===== config.mk =====
export PLATFORM = ihp-sg13g2
export DESIGN_NAME = uop_rename_queue
export DESIGN_NICKNAME = d
export VERILOG_FILES = /design/src/rtl/uop_pkg.sv /design/src/rtl/uop_rename_queue.sv
export SDC_FILE = /design/constraint.sdc
export NUM_CORES = 2
export LEC_CHECK = 0
export BUFFER_PORTS_ARGS = -buffer_cell sg13g2_buf_2
export CAP_MARGIN = 20
export CELL_PAD_IN_SITES_DETAIL_PLACEMENT = 2
export CELL_PAD_IN_SITES_GLOBAL_PLACEMENT = 2
export CORE_MARGIN = 24
export CORE_UTILIZATION = 42
export DETAILED_ROUTE_END_ITERATION = 7
export GPL_TIMING_DRIVEN = 0
export PLACE_DENSITY = 0.8
export SLEW_MARGIN = 20
export SYNTH_ARGS = -nofsm -noshare
export SYNTH_HDL_FRONTEND = slang
export SYNTH_SLANG_ARGS = --single-unit

===== constraint.sdc =====
create_clock -name clk_in -period 1.98 [get_ports clk_in]
set_clock_uncertainty 0.15 [all_clocks]
set_input_delay 0.198 -clock clk_in [delete_from_list [all_inputs] [get_ports clk_in]]
set_output_delay 0.198 -clock clk_in [all_outputs]
set_load 0.1 [all_outputs]

===== src/rtl/uop_pkg.sv =====
// Shared micro-op definitions and rename-queue sizing constants.
package uop_pkg;

    // Decoded micro-op as handed from decode to rename.
    typedef struct packed {
        logic [31:0] pc;
        logic [6:0]  opcode;
        logic [4:0]  rd;
        logic [4:0]  rs1;
        logic [4:0]  rs2;
        logic [31:0] imm;
    } uop_insn;

    localparam int UOPQ_DEPTH = 16;
    localparam int UOPQ_WIDTH = 2;

    localparam uop_insn UOP_ZERO = '0;

    // Number of uops carried by a decode slot-valid pattern. The illegal
    // pattern 10 carries nothing: slot 0 is empty and slot 1 is ignored.
    function automatic logic [1:0] legal_slot_count(input logic [1:0] valid);
        logic [1:0] n;
        case (valid)
            2'b01:   n = 2'd1;
            2'b11:   n = 2'd2;
            default: n = 2'd0;
        endcase
        return n;
    endfunction

endpackage


===== src/rtl/uop_rename_queue.sv =====
// Two-wide circular FIFO between decode and rename. Decode pushes up to two
// uops per cycle; the RAT takes the oldest one or two presented uops as a
// unit. Pointers carry an extra wrap bit so occupancy is simply tail - head.
module uop_rename_queue
    import uop_pkg::*;
#(
    parameter  int DEPTH = UOPQ_DEPTH,
    localparam int PTR_W = $clog2(DEPTH)
) (
    input  logic                      clk_in,
    input  logic                      rst_N_in,
    input  logic                      flush_in,
    input  logic [1:0]                enq_valid_in,
    input  uop_insn [UOPQ_WIDTH-1:0]  enq_uop_in,
    output logic                      enq_ready_out,
    output logic                      q_valid_out,
    output logic [1:0]                q_slot_valid_out,
    output uop_insn [UOPQ_WIDTH-1:0]  q_uop_out,
    input  logic                      q_increment_ready_in,
    output logic [PTR_W:0]            count_out
);

    typedef logic [PTR_W:0]   ptr_t;
    typedef logic [PTR_W-1:0] idx_t;

    localparam ptr_t PTR_ZERO  = ptr_t'(0);
    localparam ptr_t PTR_ONE   = ptr_t'(1);
    localparam ptr_t PTR_TWO   = ptr_t'(2);
    // A full pair fits only while at least two entries are free.
    localparam ptr_t ENQ_LIMIT = ptr_t'(DEPTH - 2);
    localparam idx_t IDX_ONE   = idx_t'(1);

    ptr_t    head_q, head_d;
    ptr_t    tail_q, tail_d;
    uop_insn mem_q [DEPTH];

    ptr_t    count_s;
    ptr_t    enq_n_s;
    ptr_t    deq_n_s;
    logic    enq_fire_s;
    logic    deq_fire_s;
    idx_t    rd_idx0_s, rd_idx1_s;
    idx_t    wr_idx0_s, wr_idx1_s;

    // Presentation to the RAT, derived purely from registered state (no enq bypass).
    always_comb begin
        count_s          = tail_q - head_q;
        rd_idx0_s        = head_q[PTR_W-1:0];
        rd_idx1_s        = rd_idx0_s + IDX_ONE;   // wraps naturally mod DEPTH
        q_valid_out      = (count_s != PTR_ZERO);
        if (count_s == PTR_ZERO) begin
            q_slot_valid_out = 2'b00;
        end else if (count_s == PTR_ONE) begin
            q_slot_valid_out = 2'b01;
        end else begin
            q_slot_valid_out = 2'b11;
        end
        q_uop_out[0]     = q_slot_valid_out[0] ? mem_q[rd_idx0_s] : UOP_ZERO;
        q_uop_out[1]     = q_slot_valid_out[1] ? mem_q[rd_idx1_s] : UOP_ZERO;
        // Readiness looks at current occupancy only; a same-cycle dequeue is not credited.
        enq_ready_out    = (count_s <= ENQ_LIMIT);
        count_out        = count_s;
    end

    // Handshake decode and next pointer values; flush overrides both handshakes.
    always_comb begin
        wr_idx0_s  = tail_q[PTR_W-1:0];
        wr_idx1_s  = wr_idx0_s + IDX_ONE;
        enq_n_s    = ptr_t'(legal_slot_count(enq_valid_in));
        enq_fire_s = enq_ready_out && (enq_n_s != PTR_ZERO) && !flush_in;
        deq_n_s    = (q_slot_valid_out == 2'b11) ? PTR_TWO : PTR_ONE;
        deq_fire_s = q_valid_out && q_increment_ready_in && !flush_in;
        head_d     = head_q;
        tail_d     = tail_q;
        if (flush_in) begin
            head_d = PTR_ZERO;
            tail_d = PTR_ZERO;
        end else begin
            if (enq_fire_s) begin
                tail_d = tail_q + enq_n_s;
            end else begin
                tail_d = tail_q;
            end
            if (deq_fire_s) begin
                head_d = head_q + deq_n_s;
            end else begin
                head_d = head_q;
            end
        end
    end

    // Head/tail pointer registers.
    always_ff @(posedge clk_in or negedge rst_N_in) begin
        if (!rst_N_in) begin
            head_q <= PTR_ZERO;
            tail_q <= PTR_ZERO;
        end else begin
            head_q <= head_d;
            tail_q <= tail_d;
        end
    end

    // Ring storage writes; contents are left unreset since occupancy gates every read.
    always_ff @(posedge clk_in) begin
        if (enq_fire_s) begin
            mem_q[wr_idx0_s] <= enq_uop_in[0];
            if (enq_n_s == PTR_TWO) begin
                mem_q[wr_idx1_s] <= enq_uop_in[1];
            end
        end
    end

endmodule


===== ihp-sg13g2_excerpts/config.mk =====
# Some lines of ihp-sg13g2/config.mk
# The design's config.mk overrides what is set with ?=.
export DONT_USE_CELLS += \
sg13g2_lgcp_1 \
sg13g2_sighold \
sg13g2_slgcp_1 \
sg13g2_dfrbp_2
export MIN_ROUTING_LAYER    ?= Metal2
export MAX_ROUTING_LAYER    ?= Metal5

===== ihp-sg13g2_excerpts/tech.lef =====
# Some lines of ihp-sg13g2/lef/sg13g2_tech.lef
LAYER Metal2
  TYPE ROUTING ;
  DIRECTION VERTICAL ;
  PITCH 0.48 ;
  WIDTH 0.20 ;
END Metal2
LAYER Metal3
  TYPE ROUTING ;
  DIRECTION HORIZONTAL ;
  PITCH 0.42 ;
  WIDTH 0.20 ;
END Metal3
LAYER Metal4
  TYPE ROUTING ;
  DIRECTION VERTICAL ;
  PITCH 0.48 ;
  WIDTH 0.20 ;
END Metal4
LAYER Metal5
  TYPE ROUTING ;
  DIRECTION HORIZONTAL ;
  PITCH 0.42 ;
  WIDTH 0.20 ;
END Metal5
# Some lines of ihp-sg13g2/lef/sg13g2_stdcell.lef
SITE CoreSite
  CLASS CORE ;
  SIZE 0.48 BY 3.78 ;
END CoreSite

===== ihp-sg13g2_excerpts/setRC.tcl =====
# Some lines of ihp-sg13g2/setRC.tcl
# Resistance in kohm and capacitance in pF, per um of wire. Final timing uses extracted values instead.
set_layer_rc -layer Metal2 -resistance 2.53519E-03 -capacitance 1.69121E-04
set_layer_rc -layer Metal3 -resistance 1.54329E-03 -capacitance 1.82832E-04
set_layer_rc -layer Metal4 -resistance 6.31424E-04 -capacitance 1.66454E-04
set_layer_rc -layer Metal5 -resistance 6.84051E-04 -capacitance 8.57431E-05
set_wire_rc -signal -resistance 2.07259E-03 -capacitance 1.73072E-04
set_wire_rc -clock -resistance 2.48603E-03 -capacitance 1.44812E-04

===== ihp-sg13g2_excerpts/cells.lib =====
/* An excerpt, not the whole library; the values are those that the flow read. It holds, for a
   selection of cell families, the type with the most total area after synthesis. It also covers
   part of the worst setup path after layout. Delay tables are given for some arcs of that path, cut
   to the rows and columns near its slews and loads. Further tables are examples, with their first
   few index points only. Other cells, attributes and tables are omitted. */
/* ihp-sg13g2/lib/sg13g2_stdcell_typ_1p20V_25C.lib */
library (sg13g2_stdcell_typ_1p20V_25C) {
  delay_model : table_lookup;
  capacitive_load_unit (1,pf);
  leakage_power_unit : "1pW";
  time_unit : "1ns";
  voltage_unit : "1V";
  nom_temperature : 25;
  nom_voltage : 1.2;
  operating_conditions (sg13g2_stdcell_typ_1p20V_25C) {
    process : 1;
    temperature : 25;
    voltage : 1.2;
  }
  lu_table_template (TIMING_DELAY_7x7ds1) {
    variable_1 : input_net_transition;
    variable_2 : total_output_net_capacitance;
  }
  power_lut_template (passive_POWER_7x1ds1) {
    variable_1 : input_transition_time;
  }
  cell (sg13g2_a21oi_1) {
    area : 9.072;
    cell_leakage_power : 114.477;
    pin (Y) {
      direction : "output";
      function : "!((A1*A2)+B1)";
    }
    pin (A1) {
      direction : "input";
      capacitance : 0.00301392;
      rise_capacitance : 0.00298592;
      fall_capacitance : 0.00304192;
    }
    pin (A2) {
      direction : "input";
      capacitance : 0.00304949;
      rise_capacitance : 0.00309582;
      fall_capacitance : 0.00300316;
    }
    pin (B1) {
      direction : "input";
      capacitance : 0.00287829;
      rise_capacitance : 0.0029488;
      fall_capacitance : 0.00280779;
    }
  }
  cell (sg13g2_a21oi_2) {
    area : 14.5152;
    pin (Y) {
      direction : "output";
      function : "!((A1*A2)+B1)";
      timing () {
        related_pin : "A1";
        timing_sense : negative_unate;
        timing_type : combinational;
        cell_fall (TIMING_DELAY_7x7ds1) {
          index_1 ("0.0966, 0.174");
          index_2 ("0.001, 0.0468");
          values ( \
            "0.0637239, 0.17566", \
            "0.0806653, 0.212489" \
          );
        }
      }
    }
    pin (A1) {
      direction : "input";
      capacitance : 0.00581304;
      rise_capacitance : 0.00575811;
      fall_capacitance : 0.00586796;
    }
    pin (A2) {
      direction : "input";
      capacitance : 0.00608028;
      rise_capacitance : 0.00617136;
      fall_capacitance : 0.0059892;
    }
    pin (B1) {
      direction : "input";
      capacitance : 0.00564011;
      rise_capacitance : 0.00578165;
      fall_capacitance : 0.00549856;
    }
  }
  cell (sg13g2_buf_1) {
    area : 7.2576;
    cell_leakage_power : 110.317;
    pin (X) {
      direction : "output";
      function : "A";
    }
    pin (A) {
      direction : "input";
      capacitance : 0.00226339;
      rise_capacitance : 0.00229273;
      fall_capacitance : 0.00223405;
    }
  }
  cell (sg13g2_buf_8) {
    area : 23.5872;
    pin (X) {
      direction : "output";
      function : "A";
      timing () {
        related_pin : "A";
        timing_sense : positive_unate;
        timing_type : combinational;
        cell_rise (TIMING_DELAY_7x7ds1) {
          index_1 ("0.0186, 0.0966, 0.174, 0.3294");
          index_2 ("0.001, 0.1872, 0.312");
          values ( \
            "0.0558704, 0.128711, 0.172578", \
            "0.0936785, 0.167695, 0.211413", \
            "0.118276, 0.194256, 0.23788", \
            "0.153844, 0.234287, 0.277558" \
          );
        }
      }
    }
    pin (A) {
      direction : "input";
      capacitance : 0.00856578;
      rise_capacitance : 0.00870885;
      fall_capacitance : 0.00842272;
    }
  }
  cell (sg13g2_dfrbpq_1) {
    area : 48.9888;
    cell_leakage_power : 510.516;
    pin (Q) {
      direction : "output";
      function : "IQ";
      timing () {
        related_pin : "CLK";
        timing_sense : non_unate;
        timing_type : rising_edge;
        cell_rise (TIMING_DELAY_7x7ds1) {
          index_1 ("0.0186, 0.0966");
          index_2 ("0.001, 0.0234, 0.039");
          values ( \
            "0.156312, 0.221556, 0.264872", \
            "0.193883, 0.259702, 0.303134" \
          );
        }
      }
    }
    pin (CLK) {
      direction : "input";
      capacitance : 0.00276968;
      rise_capacitance : 0.00296935;
      fall_capacitance : 0.00253673;
      internal_power () {
        rise_power (passive_POWER_7x1ds1) {
          index_1 ("0.0186, 0.0966, 0.174");
          values ( \
            "0.0110468, 0.0106605, 0.0106869" \
          );
        }
      }
    }
    pin (D) {
      direction : "input";
      capacitance : 0.00141962;
      rise_capacitance : 0.00140953;
      fall_capacitance : 0.00142972;
    }
    pin (RESET_B) {
      direction : "input";
      capacitance : 0.00508666;
      rise_capacitance : 0.00509659;
      fall_capacitance : 0.00507838;
    }
    ff (IQ,IQN) {
      clear : "RESET_B'";
      clocked_on : "CLK";
      next_state : "D";
    }
  }
  cell (sg13g2_mux4_1) {
    area : 38.1024;
    cell_leakage_power : 464.975;
    pin (X) {
      direction : "output";
      function : "(A0*(!S0*!S1))+(A1*(S0*!S1))+(A2*(!S0*S1))+(A3*(S0*S1))";
    }
    pin (A0) {
      direction : "input";
      capacitance : 0.0027824;
      rise_capacitance : 0.00282588;
      fall_capacitance : 0.00273892;
    }
    pin (A1) {
      direction : "input";
      capacitance : 0.00275974;
      rise_capacitance : 0.00280055;
      fall_capacitance : 0.00271894;
    }
    pin (A2) {
      direction : "input";
      capacitance : 0.00278105;
      rise_capacitance : 0.0028228;
      fall_capacitance : 0.0027393;
    }
    pin (A3) {
      direction : "input";
      capacitance : 0.00284281;
      rise_capacitance : 0.00288339;
      fall_capacitance : 0.00280222;
    }
    pin (S0) {
      direction : "input";
      capacitance : 0.00824878;
      rise_capacitance : 0.00983066;
      fall_capacitance : 0.0066669;
    }
    pin (S1) {
      direction : "input";
      capacitance : 0.00501805;
      rise_capacitance : 0.0050733;
      fall_capacitance : 0.0049628;
    }
  }
  cell (sg13g2_nand2_1) {
    area : 7.2576;
    cell_leakage_power : 81.2456;
    pin (Y) {
      direction : "output";
      function : "!(A*B)";
    }
    pin (A) {
      direction : "input";
      capacitance : 0.00288593;
      rise_capacitance : 0.00292764;
      fall_capacitance : 0.00284422;
    }
    pin (B) {
      direction : "input";
      capacitance : 0.00297812;
      rise_capacitance : 0.00309603;
      fall_capacitance : 0.0028602;
    }
  }
  cell (sg13g2_nand4_1) {
    area : 10.8864;
    pin (Y) {
      direction : "output";
      function : "!(A*B*C*D)";
      timing () {
        related_pin : "C";
        timing_sense : negative_unate;
        timing_type : combinational;
        cell_fall (TIMING_DELAY_7x7ds1) {
          index_1 ("0.0186, 0.0966, 0.174");
          index_2 ("0.001, 0.0234");
          values ( \
            "0.0791897, 0.257114", \
            "0.10484, 0.287102", \
            "0.122763, 0.31317" \
          );
        }
      }
    }
    pin (A) {
      direction : "input";
      capacitance : 0.00287103;
      rise_capacitance : 0.00290247;
      fall_capacitance : 0.00283958;
    }
    pin (B) {
      direction : "input";
      capacitance : 0.00301034;
      rise_capacitance : 0.00310698;
      fall_capacitance : 0.00291369;
    }
    pin (C) {
      direction : "input";
      capacitance : 0.00302907;
      rise_capacitance : 0.00313842;
      fall_capacitance : 0.00291972;
    }
    pin (D) {
      direction : "input";
      capacitance : 0.00299934;
      rise_capacitance : 0.00312127;
      fall_capacitance : 0.00287742;
    }
  }
}

# == Cells and area after synthesis, for the excerpt's cell types ==
# synth_cells_by_type
cell_type,count,total_area_um2
dfrbpq_1,1386,67898.5
mux4_1,738,28119.6
a21oi_1,832,7547.9
buf_1,632,4586.8
nand2_1,633,4594.1
buf_8,113,2665.4
nand4_1,16,174.2
a21oi_2,1,14.5
other types (27),3464,47376.4
total,7815,162977.3

# == Slew, load and delay along the final worst setup path ==
# Loads are pin plus wire capacitance. Wire resistance can move a delay away from a plain table lookup.
# layout_path_start
path_kind,reg2reg
launch_clk_at_ns,0.4794
# layout_path_arcs
cell_type,pins,edges,input_wire_delay_ns,in_slew_ns,fanout,load_pF,cell_delay_ns,t_out_ns
dfrbpq_1,CLK->Q,rise->rise,0.0000,0.0330,1,0.0228,0.2264,0.7059
buf_2,A->X,rise->rise,0.0008,0.0992,3,0.0207,0.1248,0.8314
inv_1,A->Y,rise->fall,0.0003,0.0540,1,0.0130,0.0630,0.8947
buf_4,A->X,fall->fall,0.0002,0.0517,3,0.0270,0.0964,0.9913
buf_4,A->X,fall->fall,0.0003,0.0350,8,0.0775,0.1210,1.1126
nor2_1,A->Y,fall->rise,0.0035,0.0746,2,0.0170,0.1563,1.2724
a21oi_2,A1->Y,rise->fall,0.0004,0.1567,2,0.0183,0.1249,1.3977
a221oi_1,A1->Y,fall->rise,0.0001,0.0895,1,0.0141,0.2506,1.6484
buf_8,A->X,rise->rise,0.0002,0.2362,7,0.0517,0.1534,1.8020
nand4_1,C->Y,rise->fall,0.0010,0.0462,3,0.0231,0.2653,2.0683
nor2_1,B->Y,fall->rise,0.0003,0.2945,1,0.0351,0.3552,2.4238
buf_8,A->X,rise->rise,0.0016,0.3282,3,0.0680,0.1814,2.6068
buf_8,A->X,rise->rise,0.0030,0.0568,8,0.2302,0.1560,2.7658
buf_8,A->X,rise->rise,0.0016,0.1250,3,0.0946,0.1371,2.9045
buf_2,A->X,rise->rise,0.0055,0.0630,8,0.1552,0.2936,3.2036
mux2_1,S->X,rise->fall,0.0128,0.3211,1,0.0055,0.2354,3.4517
# layout_capture
t_arrival_ns,3.4518
required_time_ns,2.1746
slack_ns,-1.2772

==> results_dict.tcl <==
set metrics [dict create \
    critPathArrivalTime_ns 3.45 \
    start_util 0.422 \
    status "finished with violations" \
    worst_slack_ns -1.28 \
    max_clock_freq_ghz 0.307 \
    yosys_warnings 1 \
    design_area_um2 210000 \
    wl_per_cell_um 81.2 \
    cp_max_fo 8 \
    drive_above_1_share 0.174 \
    violations "max-fanout violations, negative setup slack" \
    routed_wl_mm 873 \
    r2r_start "head_q[3]$_DFFE_PN0P_" \
    grt_pass1_wl_mm 1070 \
    dpl.hpwl_mm 634 \
    fin_crit_sh 1.65 \
    cts_tree "done" \
    syn-mean-instance-area_um2 20.9 \
    drc 0 \
    top_layer "Metal5" \
    holdCritStartpoint "mem_q[4][55]$_DFFE_PP_" \
    start_kind "flip-flop" \
    final_nets 10900 \
    wirelength_metal2_mm 345 \
    worst-path-buf-inv 9 \
    vias 92800 \
    drtIter0Drc 13100 \
    crit_cells 15 \
    hold_viol 0 \
    core_um2 386000 \
    final_cells 10800 \
    area_delta_synth_final_pct 28.6 \
    path_clk_slew_ns 0.03 \
    setup_viol 1566 \
    ys_seq_area_frac 0.417 \
    dieArea_um2 450000 \
    cp-end-kind "flip-flop" \
    taps 0 \
    h-tree-depth 5 \
    yosys.area.top_type "dfrbpq_1" \
    p_leak_nw 12700 \
    slowest_stage "nor2_1" \
    drv_fanout 1 \
    gr-total-overflow 0 \
    netlist.area_leader.share 0.417 \
    fillers 21500 \
    die_height_um 671 \
    pre_cts_ws_ns -3.30 \
    post_dp_cell_area_um2 182000 \
    ys.flop_type "dfrbpq_1" \
    drv_cap 0 \
    fin_setup_tns_ns -1309.72 \
    io_buffers 184 \
    gp_congestion 0.535 \
    reg2reg_depth 15 \
    cpPeakStageDelay_ns 0.36 \
    cts-buffers-inserted 223 \
    worstSetupPathType "flip-flop to flip-flop" \
    syn_area_um2 163000 \
    crit_top_cell "buf_8" \
    worstReg2RegEnd "mem_q[3][83]$_DFFE_PP_" \
    yosysUniqueCellTypes 35 \
    ys_top_cells_by_area "dfrbpq_1 42%, mux4_1 17%, mux2_1 16%" \
    ys_ff_latch 1386 \
    grt_antenna_before_repair 3 \
    num_rows 164 \
    placed_cells 10200 \
    rsz0062_at_grt "yes" \
    clock_path_buffers 4 \
    total_power_mw 148 \
    worstPathRequired_ns 2.17 \
    synth_cells 7815 \
    irDropWorstVdd_uv 17900 \
    grt_max_degree 17 \
    cts.sinks 1386 \
    grt_use_total 0.231 \
    worstMarginPinSlew_ns 0.681 \
    vias_per_cell 8.63 \
    period_minus_slack_ns 3.26 \
    max-slew-margin-rel 0.728 \
    route.metal3.wl_mm 368 \
    cp-startpoint "head_q[3]$_DFFE_PN0P_" \
    critPathCapture "mem_q[3][83]$_DFFE_PP_" \
    antenna_left 0 \
    grt_pass1_vias 84900 \
    report.final.slew_viol_count 0 \
    cp_top_family "buffers and inverters" \
    cellPowerDensity_nw_per_um2 705 \
    cp_cell_sequence "buf_2 -> inv_1 -> buf_4 -> buf_4 -> nor2_1 -> a21oi_2 -> a221oi_1 -> buf_8 -> nand4_1 -> nor2_1 -> buf_8 -> buf_8 -> buf_8 -> buf_2 -> mux2_1" \
    clk_root_buffer_cell "buf_16" \
    wl_metal4_mm 136 \
    ff2ff_setup_slack_ns -1.28 \
    clock_latency_ns 0.48 \
    hold_path_class "flip-flop to flip-flop" \
    first_pass_iters 6 \
    die_x_um 671 \
    ios 359 \
]
-- registers in the layout, summed over array words and instances, names as in the netlist --
| signal | count |
|---|---|
| head_q | 5 |
| mem_q | 1376 |
| tail_q | 5 |
-- metrics by stage --
stage | hold WS [ns] | utilization
final | 0.151 | 0.543
after global routing | 0.0346 | 0.543
after CTS | 0.00284 | 0.531
after detailed placement | 0.144 | 0.471
after global placement | 0.130 | 0.455
after floorplan | 0.120 | -
-- cells in the final DEF (no fill, tap or decap), types with 103 or more instances in the layout --
master,instances
and2_1,103
nor2_1,282
dfrbpq_1,1381
a21oi_1,789
a22oi_1,463
buf_4,347
nand2_1,620
mux2_1,1459
tiehi,1376
buf_16,390
buf_8,530
buf_1,917
mux4_1,738
a221oi_1,203
dlygate4sd3_1,176
buf_2,353
-- area by class of cell --
type / instances / area, um2 / area share
Antenna cell: 1 / 5.44 / 0.0000260
Multi-Input combinational cell: 5184 / 83100 / 0.396
Clock inverter: 2 / 18.1 / 0.0000866
Timing Repair Buffer: 1341 / 21500 / 0.103
Inverter: 99 / 579 / 0.00276
Tie cell: 1376 / 9990 / 0.0477
Sequential cell: 1386 / 67900 / 0.324
Clock buffer: 237 / 10800 / 0.0513
Buffer: 1135 / 15700 / 0.0748
-- metal layers --
layer   vias to the layer above  GRT usage
Metal1                    35500          -
Metal2                    46900      0.480
Metal3                     9294      0.361
Metal4                     1178     0.0797
Metal5                        -     0.0202
-- cells by family (layout without fill, tap and decap cells) --
logic type             count (synthesis)  count (layout)  share of synthesized area
AO/OA/AOI/OAI                       1558            1558                     0.0987
XOR/XNOR                              20              20                    0.00178
other                                  1            1377                  0.0000445
flip-flops                          1386            1386                      0.417
multiplexers                        2197            2197                      0.335
AND/OR/NAND/NOR                     1409            1409                     0.0685
buffers and inverters               1244            2814                     0.0794
-- synthesized netlist by cell type (7+ instances only) --
cell and n:
nor2_1 355, dfrbpq_1 1386, a221oi_1 203, nand2_1 633, and2_1 103, buf_1 632
a21oi_1 832, and3_1 7, a22oi_1 463, mux2_1 1459, nand4_1 16, buf_16 13
o21ai_1 53, buf_8 113, nor2b_1 188, nor3_1 17, xnor2_1 14, buf_2 195
buf_4 192, nand2b_1 29, inv_1 96, mux4_1 738, nand3_1 33, and4_1 8
-- timing repair --
action	4_1_cts	5_1_grt
setup buffers	59	59
endpoints found under the setup margin	1565	1565
resized for setup	1557	479
hold buffers	176	0
hold endpoints to repair	1064	0
cloned	0	0
pin swaps	57	54
-- worst min-delay path by stage --
stage          cells past startpoint                endpoint  slack [ns]
6_report                           2  mem_q[4][55]$_DFFE_PP_        0.15
5_1_grt                            4  mem_q[0][82]$_DFFE_PP_        0.03
4_1_cts                            5  mem_q[3][30]$_DFFE_PP_       0.003
3_5_place_dp                       2  mem_q[4][58]$_DFFE_PP_        0.14
3_3_place_gp                       2  mem_q[4][29]$_DFFE_PP_        0.13
2_1_floorplan                      2   mem_q[4][0]$_DFFE_PP_        0.12
-- tightest hold or removal path, cell delays in order, from the launching register on --
cell	delay, ns
dfrbpq_1	0.19
nand2_1	0.04
nand2_1	0.04
-- report_power, final --
part	switching [mW]	internal, mW	total, mW
Sequential	3.95	46.4	50.4
Combinational	37.0	32.4	69.4
Clock	10.5	17.4	27.9
Note: power is estimated with default switching activity, not from simulation.
